The PDK used here is IHP SG13G2 with a modified .lib file: the timing, capacitance and power values were changed, while the .lef, .gds and wire RC files are unchanged. All results below are for the modified .lib, and differ from what the original PDK gives.

[config.mk]
export PLATFORM = ihp-sg13g2
export DESIGN_NAME = wb_arbiter
export DESIGN_NICKNAME = d
export VERILOG_FILES = /design/src/rtl/wb_pkg.sv /design/src/rtl/wb_result_fifo.sv /design/src/rtl/wb_arbiter.sv
export SDC_FILE = /design/constraint.sdc
export NUM_CORES = 1
export LEC_CHECK = 0
export BUFFER_PORTS_ARGS = -buffer_cell sg13g2_buf_2
export CAP_MARGIN = 20
export CORE_UTILIZATION = 45
export DETAILED_ROUTE_END_ITERATION = 10
export LIB_FILES = /design/modified/sg13g2_stdcell_typ_1p20V_25C.lib
export PLACE_DENSITY = 0.75
export SLEW_MARGIN = 5
export SYNTH_ARGS = -nofsm -noshare
export SYNTH_HDL_FRONTEND = slang
export SYNTH_SLANG_ARGS = --single-unit
[constraint.sdc]
create_clock -name clk -period 1.33 [get_ports clk]
set_input_delay 0 -clock clk [delete_from_list [all_inputs] [get_ports clk]]
set_output_delay 0 -clock clk [all_outputs]
set_load 0.05 [all_outputs]
[src/rtl/wb_pkg.sv]
// rtl/wb_pkg.sv - shared constants and entry type for the writeback arbiter
package wb_pkg;

  localparam int WB_WORD         = 32;
  localparam int WB_ADDR_W       = 5;
  localparam logic [WB_ADDR_W-1:0] WB_ZERO_REG = 5'b00000;
  localparam int WB_LSU_DEPTH    = 2;
  localparam int WB_STARVE_LIMIT = 4;

  typedef struct packed {
    logic [WB_ADDR_W-1:0] addr;
    logic [WB_WORD-1:0]   data;
  } wb_entry_t;

endpackage

[src/rtl/wb_result_fifo.sv]
// rtl/wb_result_fifo.sv - LSU result FIFO with per-entry destination compare
// Depth must be a power of two so the pointers wrap on overflow.
module wb_result_fifo
  import wb_pkg::*;
#(
  parameter int DEPTH = WB_LSU_DEPTH,
  parameter logic [WB_ADDR_W-1:0] ZERO_ADDR = WB_ZERO_REG
) (
  input  logic                 clk,
  input  logic                 rst,
  input  logic                 push,
  input  logic [WB_ADDR_W-1:0] push_addr,
  input  logic [WB_WORD-1:0]   push_data,
  input  logic                 pop,
  output logic [WB_ADDR_W-1:0] head_addr,
  output logic [WB_WORD-1:0]   head_data,
  output logic                 full,
  output logic                 empty,
  input  logic [WB_ADDR_W-1:0] chk_addr,
  output logic                 chk_hit
);

  localparam int PW = (DEPTH > 1) ? $clog2(DEPTH) : 1;
  localparam int CW = $clog2(DEPTH + 1);

  wb_entry_t        mem [DEPTH];
  logic [DEPTH-1:0] live;
  logic [PW-1:0]    wr_ptr;
  logic [PW-1:0]    rd_ptr;
  logic [CW-1:0]    count;

  assign full      = (count == CW'(DEPTH));
  assign empty     = (count == '0);
  assign head_addr = mem[rd_ptr].addr;
  assign head_data = mem[rd_ptr].data;

  always_ff @(posedge clk) begin
    if (push) begin
      mem[wr_ptr] <= '{addr: push_addr, data: push_data};
    end
  end

  // When full, push and pop hit the same slot; the push must leave it live.
  always_ff @(posedge clk) begin
    if (!rst) begin
      wr_ptr <= '0;
      rd_ptr <= '0;
      count  <= '0;
      live   <= '0;
    end else begin
      if (pop) begin
        rd_ptr       <= rd_ptr + PW'(1);
        live[rd_ptr] <= 1'b0;
      end
      if (push) begin
        wr_ptr       <= wr_ptr + PW'(1);
        live[wr_ptr] <= 1'b1;
      end
      case ({push, pop})
        2'b10:   count <= count + CW'(1);
        2'b01:   count <= count - CW'(1);
        default: count <= count;
      endcase
    end
  end

  always_comb begin
    chk_hit = 1'b0;
    for (int i = 0; i < DEPTH; i++) begin
      if (live[i] && (mem[i].addr == chk_addr)) begin
        chk_hit = 1'b1;
      end
    end
    if (chk_addr == ZERO_ADDR) begin
      chk_hit = 1'b0;
    end
  end

endmodule

[src/rtl/wb_arbiter.sv]
// rtl/wb_arbiter.sv - writeback arbiter merging ALU and LSU results onto the register-file write port
// Optional combinational bypass outputs are enabled by defining WB_BYPASS_EN.
module wb_arbiter
  import wb_pkg::*;
#(
  parameter int WIDTH        = WB_WORD,
  parameter int ADDR_SPACE   = WB_ADDR_W,
  parameter logic [ADDR_SPACE-1:0] ZERO_REGISTER = WB_ZERO_REG,
  parameter int LSU_DEPTH    = WB_LSU_DEPTH,
  parameter int STARVE_LIMIT = WB_STARVE_LIMIT
) (
  input  logic                  clk,
  input  logic                  rst,
  input  logic                  alu_valid,
  output logic                  alu_ready,
  input  logic [ADDR_SPACE-1:0] alu_addr,
  input  logic [WIDTH-1:0]      alu_data,
  input  logic                  lsu_valid,
  output logic                  lsu_ready,
  input  logic [ADDR_SPACE-1:0] lsu_addr,
  input  logic [WIDTH-1:0]      lsu_data,
  output logic                  wr_en,
  output logic [ADDR_SPACE-1:0] wr_addr,
  output logic [WIDTH-1:0]      wr_data,
  input  logic [ADDR_SPACE-1:0] chk_addr,
  output logic                  chk_pending
`ifdef WB_BYPASS_EN
  ,
  output logic                  byp_valid,
  output logic [ADDR_SPACE-1:0] byp_addr,
  output logic [WIDTH-1:0]      byp_data
`endif
);

  localparam int SW = $clog2(STARVE_LIMIT + 1);

  logic                  fifo_full;
  logic                  fifo_empty;
  logic                  fifo_ne;
  logic                  fifo_hit;
  logic                  force_lsu;
  logic                  grant_alu;
  logic                  grant_lsu;
  logic                  granted;
  logic                  push;
  logic [ADDR_SPACE-1:0] head_addr;
  logic [WIDTH-1:0]      head_data;
  logic [ADDR_SPACE-1:0] win_addr;
  logic [WIDTH-1:0]      win_data;
  logic [SW-1:0]         starve_cnt;

  // Handshake readies are gated by reset so nothing transfers while rst is low.
  assign fifo_ne   = !fifo_empty;
  assign force_lsu = fifo_ne && (starve_cnt == SW'(STARVE_LIMIT));
  assign alu_ready = rst && !force_lsu;
  assign grant_alu = alu_valid && alu_ready;
  assign grant_lsu = rst && fifo_ne && !grant_alu;
  assign granted   = grant_alu || grant_lsu;
  assign lsu_ready = rst && (!fifo_full || grant_lsu);
  assign push      = lsu_valid && lsu_ready;

  assign win_addr  = grant_alu ? alu_addr : head_addr;
  assign win_data  = grant_alu ? alu_data : head_data;

  assign chk_pending = rst && (fifo_hit || (wr_en && (wr_addr == chk_addr)));

`ifdef WB_BYPASS_EN
  assign byp_valid = granted && (win_addr != ZERO_REGISTER);
  assign byp_addr  = win_addr;
  assign byp_data  = win_data;
`endif

  wb_result_fifo #(
    .DEPTH     (LSU_DEPTH),
    .ZERO_ADDR (ZERO_REGISTER)
  ) u_fifo (
    .clk       (clk),
    .rst       (rst),
    .push      (push),
    .push_addr (lsu_addr),
    .push_data (lsu_data),
    .pop       (grant_lsu),
    .head_addr (head_addr),
    .head_data (head_data),
    .full      (fifo_full),
    .empty     (fifo_empty),
    .chk_addr  (chk_addr),
    .chk_hit   (fifo_hit)
  );

  // Zero-register grants still load wr_addr/wr_data; only wr_en is suppressed.
  always_ff @(posedge clk) begin
    if (!rst) begin
      wr_en   <= 1'b0;
      wr_addr <= '0;
      wr_data <= '0;
    end else begin
      wr_en <= granted && (win_addr != ZERO_REGISTER);
      if (granted) begin
        wr_addr <= win_addr;
        wr_data <= win_data;
      end
    end
  end

  always_ff @(posedge clk) begin
    if (!rst) begin
      starve_cnt <= '0;
    end else if (grant_lsu || !fifo_ne) begin
      starve_cnt <= '0;
    end else if (grant_alu && (starve_cnt != SW'(STARVE_LIMIT))) begin
      starve_cnt <= starve_cnt + SW'(1);
    end
  end

endmodule

[ihp-sg13g2_excerpts/config.mk]
# Excerpt of ihp-sg13g2/config.mk
# The design's config.mk overrides what is set with ?=.
export DONT_USE_CELLS += \
sg13g2_lgcp_1 \
sg13g2_sighold \
sg13g2_slgcp_1 \
sg13g2_dfrbp_2
export CORE_MARGIN ?= 17.5
export PLACE_DENSITY ?= 0.65
export MIN_ROUTING_LAYER    ?= Metal2
export MAX_ROUTING_LAYER    ?= Metal5
[ihp-sg13g2_excerpts/tech.lef]
# Excerpt of ihp-sg13g2/lef/sg13g2_tech.lef
LAYER Metal2
  TYPE ROUTING ;
  DIRECTION VERTICAL ;
  PITCH 0.48 ;
  WIDTH 0.20 ;
END Metal2
LAYER Metal3
  TYPE ROUTING ;
  DIRECTION HORIZONTAL ;
  PITCH 0.42 ;
  WIDTH 0.20 ;
END Metal3
LAYER Metal4
  TYPE ROUTING ;
  DIRECTION VERTICAL ;
  PITCH 0.48 ;
  WIDTH 0.20 ;
END Metal4
LAYER Metal5
  TYPE ROUTING ;
  DIRECTION HORIZONTAL ;
  PITCH 0.42 ;
  WIDTH 0.20 ;
END Metal5
# Excerpt of ihp-sg13g2/lef/sg13g2_stdcell.lef
SITE CoreSite
  CLASS CORE ;
  SIZE 0.48 BY 3.78 ;
END CoreSite
[ihp-sg13g2_excerpts/setRC.tcl]
# Excerpt of ihp-sg13g2/setRC.tcl
# kohm/um and pF/um, for estimates until the routed wires are extracted.
set_layer_rc -layer Metal2 -resistance 2.53519E-03 -capacitance 1.69121E-04
set_layer_rc -layer Metal3 -resistance 1.54329E-03 -capacitance 1.82832E-04
set_layer_rc -layer Metal4 -resistance 6.31424E-04 -capacitance 1.66454E-04
set_layer_rc -layer Metal5 -resistance 6.84051E-04 -capacitance 8.57431E-05
set_wire_rc -signal -resistance 2.07259E-03 -capacitance 1.73072E-04
set_wire_rc -clock -resistance 2.48603E-03 -capacitance 1.44812E-04
[ihp-sg13g2_excerpts/modified/cells.lib]
/* Modified .lib (not the original IHP SG13G2 values) */
/* An excerpt, not the whole library; the values are the modified ones that the flow read. Cells:
   for some kinds of gate, the type with the most total area after synthesis of run 1. It also
   covers part of the worst setup path after synthesis of run 1. Delay tables are given for some
   arcs of that path, cut to the rows and columns near its slews and loads. The other tables are
   samples, cut to their first index points. Everything else is left out. */
/* /design/modified/sg13g2_stdcell_typ_1p20V_25C.lib (modified) */
library (sg13g2_stdcell_typ_1p20V_25C) {
  delay_model : table_lookup;
  capacitive_load_unit (1,pf);
  leakage_power_unit : "1pW";
  time_unit : "1ns";
  voltage_unit : "1V";
  input_threshold_pct_fall : 50;
  input_threshold_pct_rise : 50;
  nom_voltage : 1.2;
  output_threshold_pct_fall : 50;
  output_threshold_pct_rise : 50;
  slew_lower_threshold_pct_fall : 20;
  slew_lower_threshold_pct_rise : 20;
  slew_upper_threshold_pct_fall : 80;
  slew_upper_threshold_pct_rise : 80;
  power_lut_template (POWER_7x7ds1) {
    variable_1 : input_transition_time;
    variable_2 : total_output_net_capacitance;
  }
  lu_table_template (TIMING_DELAY_7x7ds1) {
    variable_1 : input_net_transition;
    variable_2 : total_output_net_capacitance;
  }
  power_lut_template (passive_POWER_7x1ds1) {
    variable_1 : input_transition_time;
  }
  cell (sg13g2_a21oi_1) {
    area : 9.072;
    cell_leakage_power : 87.0025;
    pin (Y) {
      direction : "output";
      function : "!((A1*A2)+B1)";
      max_capacitance : 0.3;
      timing () {
        related_pin : "A1";
        timing_sense : negative_unate;
        timing_type : combinational;
        cell_rise (TIMING_DELAY_7x7ds1) {
          index_1 ("0.0186, 0.0966, 0.174");
          index_2 ("0.039, 0.0648");
          values ( \
            "0.325171, 0.50535", \
            "0.364959, 0.545435", \
            "0.399373, 0.580143" \
          );
        }
      }
    }
    pin (A1) {
      direction : "input";
      capacitance : 0.00301392;
      rise_capacitance : 0.00298592;
      fall_capacitance : 0.00304192;
    }
    pin (A2) {
      direction : "input";
      capacitance : 0.00304949;
      rise_capacitance : 0.00309582;
      fall_capacitance : 0.00300316;
    }
    pin (B1) {
      direction : "input";
      capacitance : 0.00287829;
      rise_capacitance : 0.0029488;
      fall_capacitance : 0.00280779;
    }
  }
  cell (sg13g2_and3_1) {
    area : 12.7008;
    cell_leakage_power : 171.595;
    pin (X) {
      direction : "output";
      function : "(A*B*C)";
      max_capacitance : 0.3;
      timing () {
        related_pin : "C";
        timing_sense : positive_unate;
        timing_type : combinational;
        cell_fall (TIMING_DELAY_7x7ds1) {
          index_1 ("0.0186, 0.0966");
          index_2 ("0.001, 0.0234, 0.039");
          values ( \
            "0.0470049, 0.0869094, 0.110954", \
            "0.0731666, 0.11356, 0.137697" \
          );
        }
      }
    }
    pin (A) {
      direction : "input";
      capacitance : 0.00233286;
      rise_capacitance : 0.00232631;
      fall_capacitance : 0.0023394;
    }
    pin (B) {
      direction : "input";
      capacitance : 0.00231326;
      rise_capacitance : 0.00235201;
      fall_capacitance : 0.00227451;
    }
    pin (C) {
      direction : "input";
      capacitance : 0.00232068;
      rise_capacitance : 0.00237048;
      fall_capacitance : 0.00227088;
    }
  }
  cell (sg13g2_buf_1) {
    area : 7.2576;
    cell_leakage_power : 73.9124;
    pin (X) {
      direction : "output";
      function : "A";
      max_capacitance : 0.3;
    }
    pin (A) {
      direction : "input";
      capacitance : 0.00167491;
      rise_capacitance : 0.00169662;
      fall_capacitance : 0.0016532;
    }
  }
  cell (sg13g2_buf_4) {
    area : 14.5152;
    pin (X) {
      direction : "output";
      function : "A";
      max_capacitance : 1.2;
      timing () {
        related_pin : "A";
        timing_sense : positive_unate;
        timing_type : combinational;
        cell_rise (TIMING_DELAY_7x7ds1) {
          index_1 ("0.0186, 0.0966, 0.174");
          index_2 ("0.001, 0.0936");
          values ( \
            "0.077949, 0.161119", \
            "0.123818, 0.208289", \
            "0.156276, 0.243467" \
          );
        }
      }
    }
    pin (A) {
      direction : "input";
      capacitance : 0.00273959;
      rise_capacitance : 0.00285581;
      fall_capacitance : 0.00262338;
    }
  }
  cell (sg13g2_dfrbpq_1) {
    area : 48.9888;
    cell_leakage_power : 321.625;
    pin (Q) {
      direction : "output";
      function : "IQ";
      max_capacitance : 0.3;
      timing () {
        related_pin : "CLK";
        timing_sense : non_unate;
        timing_type : rising_edge;
        cell_rise (TIMING_DELAY_7x7ds1) {
          index_1 ("0.0186, 0.0966, 0.174");
          index_2 ("0.001, 0.0234");
          values ( \
            "0.187574, 0.265867", \
            "0.23266, 0.311642", \
            "0.263462, 0.3423" \
          );
        }
      }
    }
    pin (CLK) {
      direction : "input";
      capacitance : 0.00274198;
      rise_capacitance : 0.00293966;
      fall_capacitance : 0.00251136;
      internal_power () {
        rise_power (passive_POWER_7x1ds1) {
          index_1 ("0.0186, 0.0966, 0.174");
          values ( \
            "0.0164597, 0.0158841, 0.0159235" \
          );
        }
      }
    }
    pin (D) {
      direction : "input";
      capacitance : 0.00140542;
      rise_capacitance : 0.00139543;
      fall_capacitance : 0.00141542;
    }
    pin (RESET_B) {
      direction : "input";
      capacitance : 0.00503579;
      rise_capacitance : 0.00504562;
      fall_capacitance : 0.0050276;
    }
    ff (IQ,IQN) {
      clear : "RESET_B'";
      clocked_on : "CLK";
      next_state : "D";
    }
  }
  cell (sg13g2_inv_1) {
    area : 5.4432;
    cell_leakage_power : 61.1131;
    pin (Y) {
      direction : "output";
      function : "!(A)";
      max_capacitance : 0.3;
      timing () {
        related_pin : "A";
        timing_sense : negative_unate;
        timing_type : combinational;
        cell_rise (TIMING_DELAY_7x7ds1) {
          index_1 ("0.0186, 0.0966");
          index_2 ("0.001, 0.0234, 0.039");
          values ( \
            "0.0193308, 0.0798031, 0.120449", \
            "0.0374434, 0.119736, 0.162001" \
          );
        }
      }
    }
    pin (A) {
      direction : "input";
      capacitance : 0.00252336;
      rise_capacitance : 0.0025689;
      fall_capacitance : 0.00247782;
    }
  }
  cell (sg13g2_mux2_1) {
    area : 18.144;
    cell_leakage_power : 253.729;
    pin (X) {
      direction : "output";
      function : "(!S*A0)+(S*A1)";
      max_capacitance : 0.3;
      timing () {
        related_pin : "A0";
        timing_sense : positive_unate;
        timing_type : combinational;
        cell_rise (TIMING_DELAY_7x7ds1) {
          index_1 ("0.0186, 0.0966, 0.174");
          index_2 ("0.001, 0.0234, 0.039");
          values ( \
            "0.055989, 0.106037, 0.137495", \
            "0.081157, 0.13144, 0.162967", \
            "0.0982836, 0.1492, 0.180828" \
          );
        }
      }
      internal_power () {
        related_pin : "S";
        rise_power (POWER_7x7ds1) {
          index_1 ("0.0186, 0.0966");
          index_2 ("0.001, 0.0234");
          values ( \
            "0.0150674, 0.0156992", \
            "0.0149158, 0.0155156" \
          );
        }
      }
    }
    pin (A0) {
      direction : "input";
      capacitance : 0.00225225;
      rise_capacitance : 0.00228664;
      fall_capacitance : 0.00221784;
    }
    pin (A1) {
      direction : "input";
      capacitance : 0.00233653;
      rise_capacitance : 0.00237079;
      fall_capacitance : 0.00230228;
    }
    pin (S) {
      direction : "input";
      capacitance : 0.00409075;
      rise_capacitance : 0.00412824;
      fall_capacitance : 0.00405326;
    }
  }
  cell (sg13g2_nand2_1) {
    area : 7.2576;
    cell_leakage_power : 59.3093;
    pin (Y) {
      direction : "output";
      function : "!(A*B)";
      max_capacitance : 0.3;
      internal_power () {
        related_pin : "B";
        rise_power (POWER_7x7ds1) {
          index_1 ("0.0186, 0.0966, 0.174");
          index_2 ("0.001, 0.0234");
          values ( \
            "0.00197569, 0.00212513", \
            "0.00182118, 0.00198725", \
            "0.00193902, 0.00192479" \
          );
        }
      }
    }
    pin (A) {
      direction : "input";
      capacitance : 0.00314566;
      rise_capacitance : 0.00319113;
      fall_capacitance : 0.0031002;
    }
    pin (B) {
      direction : "input";
      capacitance : 0.00324615;
      rise_capacitance : 0.00337467;
      fall_capacitance : 0.00311762;
    }
  }
  cell (sg13g2_nand3_1) {
    area : 9.072;
    pin (Y) {
      direction : "output";
      function : "!(A*B*C)";
      max_capacitance : 0.3;
      timing () {
        related_pin : "B";
        timing_sense : negative_unate;
        timing_type : combinational;
        cell_fall (TIMING_DELAY_7x7ds1) {
          index_1 ("0.0186, 0.0966");
          index_2 ("0.001, 0.0234");
          values ( \
            "0.0405192, 0.143369", \
            "0.0602687, 0.169529" \
          );
        }
      }
    }
    pin (A) {
      direction : "input";
      capacitance : 0.00313895;
      rise_capacitance : 0.00317816;
      fall_capacitance : 0.00309974;
    }
    pin (B) {
      direction : "input";
      capacitance : 0.00328034;
      rise_capacitance : 0.00339525;
      fall_capacitance : 0.00316544;
    }
    pin (C) {
      direction : "input";
      capacitance : 0.0032473;
      rise_capacitance : 0.00337927;
      fall_capacitance : 0.00311532;
    }
  }
  cell (sg13g2_nor2b_1) {
    area : 9.072;
    cell_leakage_power : 131.561;
    pin (Y) {
      direction : "output";
      function : "!(A+!B_N)";
      max_capacitance : 0.3;
      timing () {
        related_pin : "A";
        timing_sense : negative_unate;
        timing_type : combinational;
        cell_rise (TIMING_DELAY_7x7ds1) {
          index_1 ("0.0186, 0.0966");
          index_2 ("0.001, 0.0234");
          values ( \
            "0.0342623, 0.163045", \
            "0.0565065, 0.197259" \
          );
        }
      }
    }
    pin (A) {
      direction : "input";
      capacitance : 0.00225108;
      rise_capacitance : 0.00230798;
      fall_capacitance : 0.00219418;
    }
    pin (B_N) {
      direction : "input";
      capacitance : 0.00174477;
      rise_capacitance : 0.00176802;
      fall_capacitance : 0.00172152;
    }
  }
  cell (sg13g2_o21ai_1) {
    area : 9.072;
    cell_leakage_power : 97.5128;
    pin (Y) {
      direction : "output";
      function : "!((A1+A2)*B1)";
      max_capacitance : 0.3;
      timing () {
        related_pin : "A1";
        timing_sense : negative_unate;
        timing_type : combinational;
        cell_rise (TIMING_DELAY_7x7ds1) {
          index_1 ("0.0186, 0.0966");
          index_2 ("0.001, 0.0234, 0.039");
          values ( \
            "0.0681783, 0.2281, 0.337604", \
            "0.0972553, 0.261153, 0.370945" \
          );
        }
      }
    }
    pin (A1) {
      direction : "input";
      capacitance : 0.00252866;
      rise_capacitance : 0.00259813;
      fall_capacitance : 0.00245919;
    }
    pin (A2) {
      direction : "input";
      capacitance : 0.00250545;
      rise_capacitance : 0.00264566;
      fall_capacitance : 0.00236525;
    }
    pin (B1) {
      direction : "input";
      capacitance : 0.00240722;
      rise_capacitance : 0.00247472;
      fall_capacitance : 0.00233973;
    }
  }
  cell (sg13g2_or2_1) {
    area : 9.072;
    pin (X) {
      direction : "output";
      function : "(A+B)";
      max_capacitance : 0.3;
      timing () {
        related_pin : "A";
        timing_sense : positive_unate;
        timing_type : combinational;
        cell_rise (TIMING_DELAY_7x7ds1) {
          index_1 ("0.0186, 0.0966");
          index_2 ("0.001, 0.0234");
          values ( \
            "0.057494, 0.124788", \
            "0.095401, 0.163229" \
          );
        }
      }
    }
    pin (A) {
      direction : "input";
      capacitance : 0.00219719;
      rise_capacitance : 0.00218878;
      fall_capacitance : 0.00220559;
    }
    pin (B) {
      direction : "input";
      capacitance : 0.00204444;
      rise_capacitance : 0.00209057;
      fall_capacitance : 0.00199829;
    }
  }
  cell (sg13g2_or4_1) {
    area : 14.5152;
    cell_leakage_power : 104.252;
    pin (X) {
      direction : "output";
      function : "(A+B+C+D)";
      max_capacitance : 0.3;
    }
    pin (A) {
      direction : "input";
      capacitance : 0.00230319;
      rise_capacitance : 0.00231491;
      fall_capacitance : 0.00229147;
    }
    pin (B) {
      direction : "input";
      capacitance : 0.00222246;
      rise_capacitance : 0.0022537;
      fall_capacitance : 0.00219123;
    }
    pin (C) {
      direction : "input";
      capacitance : 0.00219331;
      rise_capacitance : 0.00223868;
      fall_capacitance : 0.00214794;
    }
    pin (D) {
      direction : "input";
      capacitance : 0.00212024;
      rise_capacitance : 0.00221305;
      fall_capacitance : 0.00202743;
    }
  }
  cell (sg13g2_tiehi) {
    area : 7.2576;
    cell_leakage_power : 49.9368;
    pin (L_HI) {
      direction : "output";
      function : "1";
    }
  }
  cell (sg13g2_xor2_1) {
    area : 14.5152;
    cell_leakage_power : 188.513;
    pin (X) {
      direction : "output";
      function : "(A^B)";
      max_capacitance : 0.3;
      timing () {
        related_pin : "A";
        timing_sense : non_unate;
        timing_type : combinational;
        cell_rise (TIMING_DELAY_7x7ds1) {
          index_1 ("0.0186, 0.0966");
          index_2 ("0.001, 0.0234");
          values ( \
            "0.0505045, 0.163974", \
            "0.0751121, 0.19244" \
          );
        }
      }
    }
    pin (A) {
      direction : "input";
      capacitance : 0.00591763;
      rise_capacitance : 0.00598806;
      fall_capacitance : 0.00584719;
    }
    pin (B) {
      direction : "input";
      capacitance : 0.00528968;
      rise_capacitance : 0.00537327;
      fall_capacitance : 0.00520608;
    }
  }
}
Results with the modified .lib:
== After elaboration in Yosys (flattened, before gate mapping) ==
Memory sizes are Yosys's and may differ from the RTL's. A register that Yosys moved wholly into a read port is not among the register bits.
Index checks and enable logic that the tools add are counted.
Cells by class
  equality and inequality tests: 8
  reduce and logical (&&, ||, !) cells: 28
  bitwise gates (word level): 4
  multiplexer cells: 17
  $add $sub $neg: 5
  order comparisons: 4
Operators with widths (count)
  $mux W32: 1
  $eq A5 B5 Y1: 3
  $logic_and A1 B1 Y1: 15
  $mux W1: 9
  $mux W2: 3
  $logic_not A5 Y1: 1
  $mux W5: 1
  $reduce_bool A5 Y1: 1
  $eq A2 B2 Y1 const B: 2
  $logic_not A1 Y1: 4
  $logic_or A1 B1 Y1: 4
  $lt A1 B2 Y1 const B: 2
  $pmux W2 S2: 1
  $add A3 B1 Y3 const B: 1
  $eq A3 B3 Y1 const B: 1
  $ne A3 B3 Y1 const B: 1
  $add A1 B1 Y1 const B: 2
  $add A2 B1 Y2 const B: 1
  $and A2 B2 Y2: 1
  $demux W1 S1: 2
  $eq A2 B1 Y1 const B: 1
  $ge A1 B1 Y1 const B: 2
  $logic_not A2 Y1: 1
  $not A2 Y2: 1
  other kinds (5): 5
Storage, ports and cells
  RAM bits: 74
  input port bits: 83
  memories: 1
  logic and storage cells: 75
  register bits: 47
Memory list
  u_fifo.mem: words 2, width 37, read ports 3, clocked after memory_dff 1, write ports 1, line wb_result_fifo.sv:26  | wb_entry_t mem [DEPTH];

== Depth between registers and ports, before layout ==
Gate-level depths: netlist of run 1.
  word-level depth: 13
  depth in mapped cells: 10
  mapped depth without buffers: 5

== Cells and area by module ==
Synthesis of run 1 repeated with hierarchy kept, for this count alone.
Unflattened totals
  cell total of the unflattened synthesis: 492
  area, all modules: 11007.9 um^2
By module, submodules not included
  wb_result_fifo: cells each 248, area an instance 6657.0 um^2, times used 1
  wb_arbiter: cells each 244, area an instance 4350.9 um^2, times used 1

== Worst setup path before layout of run 1 ==
No wires, ideal clock.
  kind: flip-flop to output port
  start point: register u_fifo.count[1]
  end point: output lsu_ready
  cell stages (with the launch flop): 10
  slack: 82 ps
  arrival time: 1248 ps
  path buffers: 5
  cell sequence: dfrbpq_1 > buf_4 > or2_1 > buf_1 > nand3_1 > and3_1 > buf_2 > buf_4 > buf_4 > a21oi_1
Between the ends
  cells in the longest elaborated chain, start to end: 10
  elaborated cells on any way between the ends: 13
Ends and longest elaborated chain
  start: declaration: line wb_result_fifo.sv:30  | logic [CW-1:0] count;
  start signal: assignment: line wb_result_fifo.sv:60  | 2'b10: count <= count + CW'(1);
  start signal: assignment: line wb_result_fifo.sv:61  | 2'b01: count <= count - CW'(1);
  start signal: assignment: line wb_result_fifo.sv:62  | default: count <= count;
  $logic_not A2 Y1: line wb_result_fifo.sv:33  | assign empty = (count == '0);
  $logic_not A1 Y1: line wb_arbiter.sv:53  | assign fifo_ne = !fifo_empty;
  $logic_and A1 B1 Y1: line wb_arbiter.sv:54  | assign force_lsu = fifo_ne && (starve_cnt == SW'(STARVE_LIMIT));
  $logic_not A1 Y1: line wb_arbiter.sv:55  | assign alu_ready = rst && !force_lsu;
  $logic_and A1 B1 Y1: line wb_arbiter.sv:55
  $logic_and A1 B1 Y1: line wb_arbiter.sv:56  | assign grant_alu = alu_valid && alu_ready;
  $logic_not A1 Y1: line wb_arbiter.sv:57  | assign grant_lsu = rst && fifo_ne && !grant_alu;
  $logic_and A1 B1 Y1: line wb_arbiter.sv:57
  $logic_or A1 B1 Y1 (*): line wb_arbiter.sv:59  | assign lsu_ready = rst && (!fifo_full || grant_lsu);
  $logic_and A1 B1 Y1 (*): line wb_arbiter.sv:59
  end: declaration: line wb_arbiter.sv:19  | output logic lsu_ready,
Every way passes the cells marked *; elsewhere a longest branch is shown, timed or not.

== Cells and area after synthesis of run 1, for the excerpt's cell types ==
Instances and area
  dfrbpq_1: count 122, area 5976.6 um^2
  mux2_1: count 75, area 1360.8 um^2
  nand2_1: count 111, area 805.6 um^2
  o21ai_1: count 77, area 698.5 um^2
  a21oi_1: count 43, area 390.1 um^2
  nor2b_1: count 38, area 344.7 um^2
  buf_1: count 26, area 188.7 um^2
  xor2_1: count 12, area 174.2 um^2
  buf_4: count 8, area 116.1 um^2
  nand3_1: count 7, area 63.5 um^2
  inv_1: count 7, area 38.1 um^2
  and3_1: count 2, area 25.4 um^2
  or4_1: count 1, area 14.5 um^2
  or2_1: count 1, area 9.1 um^2
  tiehi: count 1, area 7.3 um^2
  other types (16): count 53, area 729.4 um^2
  total: count 584, area 10942.6 um^2

== Slew, load and delay along the worst setup path after synthesis of run 1 ==
No wires, ideal clock.
Launch
  kind: flip-flop to output port
  clock arrival at the launching flip-flop: 0.0000 ns
Arcs
  dfrbpq_1: arc CLK -> Q, transitions rise -> rise, input transition 0.0000 ns, output load 0.0029 pF, arc delay 0.1833 ns
  buf_4: arc A -> X, transitions rise -> rise, input transition 0.0291 ns, output load 0.0154 pF, arc delay 0.0971 ns
  or2_1: arc A -> X, transitions rise -> rise, input transition 0.0365 ns, output load 0.0017 pF, arc delay 0.0683 ns
  buf_1: arc A -> X, transitions rise -> rise, input transition 0.0193 ns, output load 0.0134 pF, arc delay 0.0948 ns
  nand3_1: arc B -> Y, transitions rise -> fall, input transition 0.0702 ns, output load 0.0046 pF, arc delay 0.0706 ns
  and3_1: arc C -> X, transitions fall -> fall, input transition 0.0520 ns, output load 0.0019 pF, arc delay 0.0598 ns
  buf_2: arc A -> X, transitions fall -> fall, input transition 0.0137 ns, output load 0.0059 pF, arc delay 0.0719 ns
  buf_4: arc A -> X, transitions fall -> fall, input transition 0.0250 ns, output load 0.0264 pF, arc delay 0.0915 ns
  buf_4: arc A -> X, transitions fall -> fall, input transition 0.0386 ns, output load 0.0264 pF, arc delay 0.0987 ns
  a21oi_1: arc A1 -> Y, transitions fall -> rise, input transition 0.0390 ns, output load 0.0500 pF, arc delay 0.4124 ns
End of the path
  arrival time: 1.2484 ns
  data required time: 1.3300 ns
  slack: 0.0816 ns

Results with the modified .lib:
==> results of run 1 <==
-- sequential cells by signal, summed over array words and instances, names as in the netlist, named ones only --
| register | cells |
|---|---|
| wr_data | 32 |
| u_fifo.wr_ptr | 1 |
| u_fifo.count | 2 |
| u_fifo.rd_ptr | 1 |
| wr_en | 1 |
| starve_cnt | 3 |
| u_fifo.live | 2 |
| wr_addr | 5 |
| u_fifo.mem | 74 |
-- power by group --
group / total, mW / internal [mW] / switching [mW]
sequential: 9.08 / 8.80 / 0.272
combinational: 2.23 / 1.43 / 0.800
clock: 7.87 / 6.60 / 1.26
total: 19.2 / 16.8 / 2.33
-- synth_stat cells (all sizes together) --
cell	number	area [um^2]
nand2	111	806
and2	2	18.1
tiehi	1	7.26
and3	2	25.4
or4	1	14.5
a21oi	45	419
nor3	1	9.07
nor2	8	58.1
nor2b	39	357
inv	7	38.1
nand4	2	21.8
nand3b	1	12.7
or2	1	9.07
a21o	2	25.4
xnor2	7	102
nand2b	2	18.1
and4	1	14.5
buf	49	608
xor2	12	174
nand3	7	63.5
dfrbpq	122	5980
mux2	75	1360
nor4	7	76.2
a221oi	2	29.0
o21ai	77	699
-- what timing repair did --
action                                  4_1_cts  5_1_grt
endpoints found under the hold margin       117        0
gates resized for setup                      17       26
endpoints found under the setup margin        6       74
hold buffers                                 78        0
pin swaps                                     4        7
setup buffers                                 3       11
-- cells by family (layout without fill, tap and decap cells) --
| group | Yosys count | count (layout) | share of synthesized area |
|---|---|---|---|
| AND/OR/NAND/NOR | 185 | 185 | 0.137 |
| buffers and inverters | 56 | 346 | 0.0590 |
| AO/OA/AOI/OAI | 126 | 126 | 0.107 |
| other | 1 | 122 | 0.000663 |
| flip-flops | 122 | 122 | 0.546 |
| multiplexers | 75 | 75 | 0.124 |
| XOR/XNOR | 19 | 19 | 0.0252 |
-- layout make-up --
type | count | share of cell area
clock buffer | 55 | 0.0992
inverter | 7 | 0.00238
timing repair buffer | 284 | 0.199
tie | 122 | 0.0552
multi-input combinational | 405 | 0.271
sequential | 122 | 0.374
-- metrics by stage --
step	setup WS [ps]	cells	setup TNS, ps	utilization	hold WS [ps]
2_1_floorplan	81.6	705	0	-	94.3
3_3_place_gp	72.2	849	0	0.547	162
3_5_place_dp	15.8	849	0	0.547	167
4_1_cts	3.51	985	0	0.674	186
5_1_grt	-77.8	995	-96.3	0.682	188
6_report	3.94	995	0	0.682	211
-- final timing paths --
path	startpoint	end	slack, ps	depth (start not counted)
max	u_fifo.mem[1][33]	chk_pending	4	6
min	alu_data[25]	wr_data[25]	210	4
max reg2reg	u_fifo.count[1]	wr_addr[2]	30	7
min reg2reg	u_fifo.mem[0][9]	u_fifo.mem[0][9]	320	1
-- critical path: stages (launching register included) --
cell      delay [ps]
dfrbpq_2         230
xor2_1           100
nor4_2           160
nand3_1           80
a221oi_1         200
nand2b_1         100
buf_8            100
-- layer usage --
metal | part of all wire | GRT usage | wire (um) | vias up
Metal5 | 0 | 0 | 0 | -
Metal4 | 0.034 | 0.00318 | 812 | 0
Metal3 | 0.41 | 0.131 | 9690 | 141
Metal2 | 0.56 | 0.231 | 13300 | 2256
Metal1 | - | - | - | 2777
==> reports/metrics.yaml, run 1 <==
p_leak_nw: 494
clk_pin_slew_worst_paths_ps: 30
finalCritPeriodShare: 0.997
syn_area_um2: 10900
wl_per_cell_um: 23.9
cts_buffer_depth: 3
grt_overflow: 0
ant_nets: 0
yosys_warnings: 1
dp_hpwl_mm: 16.4
crit_type: "reg -> out"
synth_cells: 584
syn_avg_cell_area_um2: 18.7
rsz0062_at_grt: "true"
placementRows: 40
hold_class: "in -> reg"
clock_latency_ps: 370
grt_pass1_wl_mm: 36.6
track_usage: 0.0884
total_power_mw: 19.2
htreeDepth: 5
layout_common_cells: "buf_2, tiehi, dfrbpq_1"
critical_path_required_ps: 1330
relSlewSlack: 0.913
arrival_ps: 1330
routabilityCongestion: 0.529
setup_viol: 0
start_util: 0.465
multi_input_area_um2: 4340
cp-end-kind: "output port"
die-area_um2: 36500
layout_commonest_cell: "buf_2"
antenna_found_initial: 0
worst-slew-pin-transition_ps: 218
routed_wl_mm: 23.8
ys_seq_area_frac: 0.546
n_antenna_cell: 0
cts_buffers: 49
place_area_um2: 12900
max_freq_mhz: 754
fanout_violations: 1
synth-seq-cells: 122
critPathLaunchType: "flop"
die_h_um: 191
layout-drive-gt1-share: 0.230
power_density_nw_per_um2: 1200
num_vias: 5174
cp_max_fo: 2
first_pass_iters: 4
die_x_um: 191
coreArea_um2: 23500
seqCellArea_um2: 5990
violations: "max-fanout violations"
ir_drop_mv: 13.6
synth.distinct_cells: 31
maxCapViolations: 0
final_area_um2: 16000
cts.sinks: 122
synthToLayoutAreaGrowth_pct: 46.5
status: "finished, violations left"
vias_per_cell: 5.20
n_fill_cell: 1062
io_buffers: 123
fin_nets: 1074
grt_max_degree: 17
cts_tree: "built"
detail_route.iter0.violations: 256
drcViolationCount: 0
post-route-min-period_ps: 1330
grt_pass1_vias: 5369
cts-root-buf: "buf_8"
clock_skew_ps: 6.54
nWellTaps: 0
drv_slew: 0
pin_count: 124
final_hold_viol_count: 0
Note: power is estimated with default switching activity, not from simulation.
==> run 2, diff against run 1 <==
- CTS_BUF_LIST: not set -> sg13g2_buf_4 sg13g2_buf_8
Results with the modified .lib:
==> reports/metrics.yaml, run 2 (synthesized netlist as in run 1, its figures left out) <==
status: "finished, violations left"
violations: "max-fanout violations"
final_area_um2: 15600
cp_slowest_stage_delay_ps: 240
dp_hpwl_mm: 16.4
nWellTaps: 0
place_area_um2: 12900
crit_type: "reg -> out"
hold_class: "in -> reg"
cts_buffers: 49
routed_wl_mm: 23.0
htreeDepth: 5
ir_drop_mv: 11.0
post-route-min-period_ps: 1270
relSlewSlack: 0.913
coreArea_um2: 23500
routabilityCongestion: 0.529
wl_per_cell_um: 23.2
placementRows: 40
cts_tree: "built"
crit_start: "u_fifo.mem[0][35]"
hold-path-cell-count: 3
cts_buffer_depth: 3
post-route-util: 0.662
die-area_um2: 36500
detail_route.iter0.violations: 257
rr_startpoint: "starve_cnt[2]"
maxCapViolations: 0
drv_slew: 0
clock_latency_ps: 310
rr_worst_depth: 7
final_hold_viol_count: 0
grt_max_degree: 17
path_depth: 6
placedCellCount: 849
max_freq_mhz: 786
ant_nets: 0
critical_path_required_ps: 1330
layout_commonest_cell: "buf_2"
n_fill_cell: 1107
path_delay_family: "simple AND/OR/NAND/NOR gates"
largest_register_ffs: 74
cts.sinks: 122
critPathLaunchType: "flop"
rsz0062_at_grt: "true"
top_regs: "u_fifo.mem: 74 flops, wr_data: 32 flops, wr_addr: 5 flops"
cp_num_buf_inv: 1
cp_max_fo: 4
cts-root-buf: "buf_8"
synthToLayoutAreaGrowth_pct: 42.3
stdcell_count: 991
grt_pass1_vias: 5350
power_density_nw_per_um2: 1120
top_register: "u_fifo.mem"
fanout_violations: 1
setup_viol: 0
fin_nets: 1070
layout_common_cells: "buf_2, tiehi, dfrbpq_1"
num_vias: 5059
die_h_um: 191
finalCritPeriodShare: 0.957
cp-end-kind: "output port"
vias_per_cell: 5.10
layout-drive-gt1-share: 0.223
die_x_um: 191
start_util: 0.465
crit_path_top_delay_cell: "dfrbpq_2"
n_antenna_cell: 0
first_pass_iters: 4
clock_skew_ps: 8.02
clk_pin_slew_worst_paths_ps: 20
drcViolationCount: 0
arrival_ps: 1270
min_from: "rst"
io_buffers: 123
total_power_mw: 17.5
grt_pass1_wl_mm: 35.8
grt_overflow: 0
p_leak_nw: 508
pin_count: 124
antenna_found_initial: 0
cp_cell_sequence: "xor2_1, nor4_2, nand3_1, a221oi_1, nand2b_1, buf_8"
worst-slew-pin-transition_ps: 218
track_usage: 0.0858
==> run 2: changes by cell type in the layout (fill, tap and decap cells not counted) <==
cell	before	now
dfrbpq_2	9	6
buf_4	13	9
buf_8	37	53
dfrbpq_1	113	116
dlygate4sd3_1	78	76
buf_1	50	53
buf_16	17	0
==> run 2: timing repair <==
item / 4_1_cts / 5_1_grt
resized for setup: 12 / 18
hold endpoints to repair: 117 / 0
setup buffers: 0 / 12
endpoints found under the setup margin: 6 / 66
gates cloned: 0 / 0
pin swaps: 1 / 7
hold buffers: 76 / 0
==> run 2: where the power goes <==
part / switching [mW] / internal (mW)
registers: 0.275 / 8.80
clock network: 1.14 / 5.06
logic: 0.782 / 1.40
==> run 2: final timing paths <==
check,end,slack (ps)
hold / removal,u_fifo.mem[1][36],20
setup / recovery,chk_pending,60
hold reg to reg,u_fifo.mem[0][29],320
setup reg to reg,u_fifo.mem[0][10],70
==> run 2: area by class of cell <==
class,instances,area (um^2),share of cell area
sequential,122,5990,0.385
multi-input combinational,405,4340,0.279
clock buffer,55,1240,0.0798
tie,122,885,0.0569
inverter,7,38.1,0.00245
timing repair buffer,280,3070,0.197
==> run 2: metrics by stage <==
stage / hold slack [ps] / TNS (ps) / setup WS [ps]
6_report: 21.6 / 0 / 57.6
5_1_grt: 10.1 / -333 / -30.9
4_1_cts: 20.4 / 0 / 6.34
3_5_place_dp: 167 / 0 / 15.8
3_3_place_gp: 162 / 0 / 72.2
2_1_floorplan: 94.3 / 0 / 81.6
==> run 2: worst register-to-register path, stage by stage (launching register included) <==
cell      delay (ps)
dfrbpq_1         210
nor2b_2          130
a21oi_2          100
a21oi_2          150
nand3b_1         140
buf_2            150
buf_2            140
mux2_1           110
==> run 2: layer usage <==
layer / GRT usage / routed length, um
Metal5: 0 / 0
Metal4: 0.000855 / 584
Metal3: 0.132 / 9570
Metal2: 0.220 / 12800
==> run 3, diff against run 2 <==
- CORE_UTILIZATION: 45 -> 55
- PLACE_DENSITY: 0.75 -> 0.88
- SETUP_SLACK_MARGIN: not set -> 0.4
Results with the modified .lib:
==> reports/metrics.yaml, run 3 (synthesized netlist as in run 1, its figures left out) <==
cts.sinks: 122
die_h_um: 176
placementRows: 36
max_freq_mhz: 643
power_density_nw_per_um2: 1050
relSlewSlack: 0.885
violations: "max-fanout violations, negative setup slack"
top_regs: "u_fifo.mem: 74 flops, wr_data: 32 flops, wr_addr: 5 flops"
ir_drop_mv: 19.8
maxCapViolations: 0
pin_count: 124
post-route-min-period_ps: 1550
detail_route.iter0.violations: 1078
worst-slew-pin-transition_ps: 288
clock_latency_ps: 320
ant_nets: 0
io_buffers: 123
vias_per_cell: 7.29
hold_ws_ps: 121
path_common_cell: "o21ai_1"
hold_class: "in -> reg"
htreeDepth: 5
antenna_found_initial: 0
post-place-ws_ps: 54.1
wl_metal3_mm: 16.6
start_util: 0.572
critical_path_required_ps: 1480
cp_max_fo: 7
cts-root-buf: "buf_8"
crit_path_top_delay_cell: "dfrbpq_2"
clk_pin_slew_worst_paths_ps: 30
layout-drive-gt1-share: 0.358
grt_max_degree: 17
layout_common_cells: "buf_2, tiehi, dfrbpq_1"
coreArea_um2: 19100
p_leak_nw: 228
grt_pass1_vias: 6632
fanout_violations: 1
cts_buffer_depth: 3
layout_setup_ws_ps: -224
setup_viol: 16
arrival_ps: 1700
top_register: "u_fifo.mem"
cp-end-kind: "flop"
cts_buffers: 49
rsz0062_at_grt: "true"
wl_per_cell_um: 45.9
dp_hpwl_mm: 17.4
drcViolationCount: 0
post-route-util: 0.972
routed_wl_mm: 48.5
layout_commonest_cell: "buf_2"
num_vias: 7707
routabilityCongestion: 0.519
grt_overflow: 0
tns_ps: -844
wl_metal4_mm: 9.87
finalCritPeriodShare: 1.17
die_x_um: 176
stdcell_count: 1057
largest_register_ffs: 74
nWellTaps: 0
first_pass_iters: 5
cp_slowest_stage_delay_ps: 240
cts_tree: "built"
synthToLayoutAreaGrowth_pct: 70.0
drv_slew: 0
fin_nets: 1136
placedCellCount: 850
wirelength_metal2_mm: 21.7
crit_type: "reg -> reg"
clock_skew_ps: 10.2
track_usage: 0.160
critPathLaunchType: "flop"
n_fill_cell: 205
grt_pass1_wl_mm: 54.4
die-area_um2: 31000
status: "finished, violations left"
cp_cell_sequence: "buf_2, buf_8, buf_4, nor2b_1, a21oi_1, o21ai_1, nand2_1, o21ai_1"
final_hold_viol_count: 0
n_antenna_cell: 0
[run 3: area by class of cell]
type,count,area (um^2),area share
flip-flops and latches,122,6000,0.323
inverters,7,41.7,0.00224
tie cells,122,885,0.0476
repair buffers,346,5760,0.310
clock buffers,55,1240,0.0668
multi-input cells,405,4670,0.251
[run 3: final timing paths]
path                         start          endpoint  slack, ps  cells past startpoint
setup / recovery              flop       wr_data[24]       -220                      8
hold / removal                 rst  u_fifo.mem[0][0]        120                      4
setup reg to reg              flop       wr_data[24]       -220                      8
hold reg to reg   u_fifo.mem[0][9]  u_fifo.mem[0][9]        330                      1
[run 3: worst max-delay path, delay by kind of cell (launching register included)]
family                 cells  cell delay, ps
AO/OA/AOI/OAI              3             540
AND/OR/NAND/NOR            2             280
buffers and inverters      3             330
flip-flops                 1             240
[run 3: power breakdown]
part           internal [mW]  switching, mW  total, mW
clock                   5.08           1.47       6.55
combinational           2.38           1.39       3.77
sequential              8.80          0.436       9.24
total                   16.3           3.29       19.6
[run 3: per-stage QoR]
stage / total power [mW] / instance area, um^2
floorplan: 10.6 / 12200
global placement: 10.9 / 12900
detailed placement: 11.0 / 12900
CTS: 18.2 / 17200
global route: 19.8 / 18600
finish: 19.6 / 18600
[run 3: routing by layer]
metal,track usage,vias to the layer above,part of all wire
Metal1,-,2904,-
Metal2,0.442,3719,0.45
Metal3,0.205,1035,0.34
Metal4,0.0226,49,0.20
Metal5,0,-,0.0047
[run 3: what timing repair did]
action,CTS,global route
hold endpoints to repair,118,0
resized for setup,201,121
endpoints found under the setup margin,121,125
pin swaps,55,66
hold buffers,78,0
setup buffers,41,33
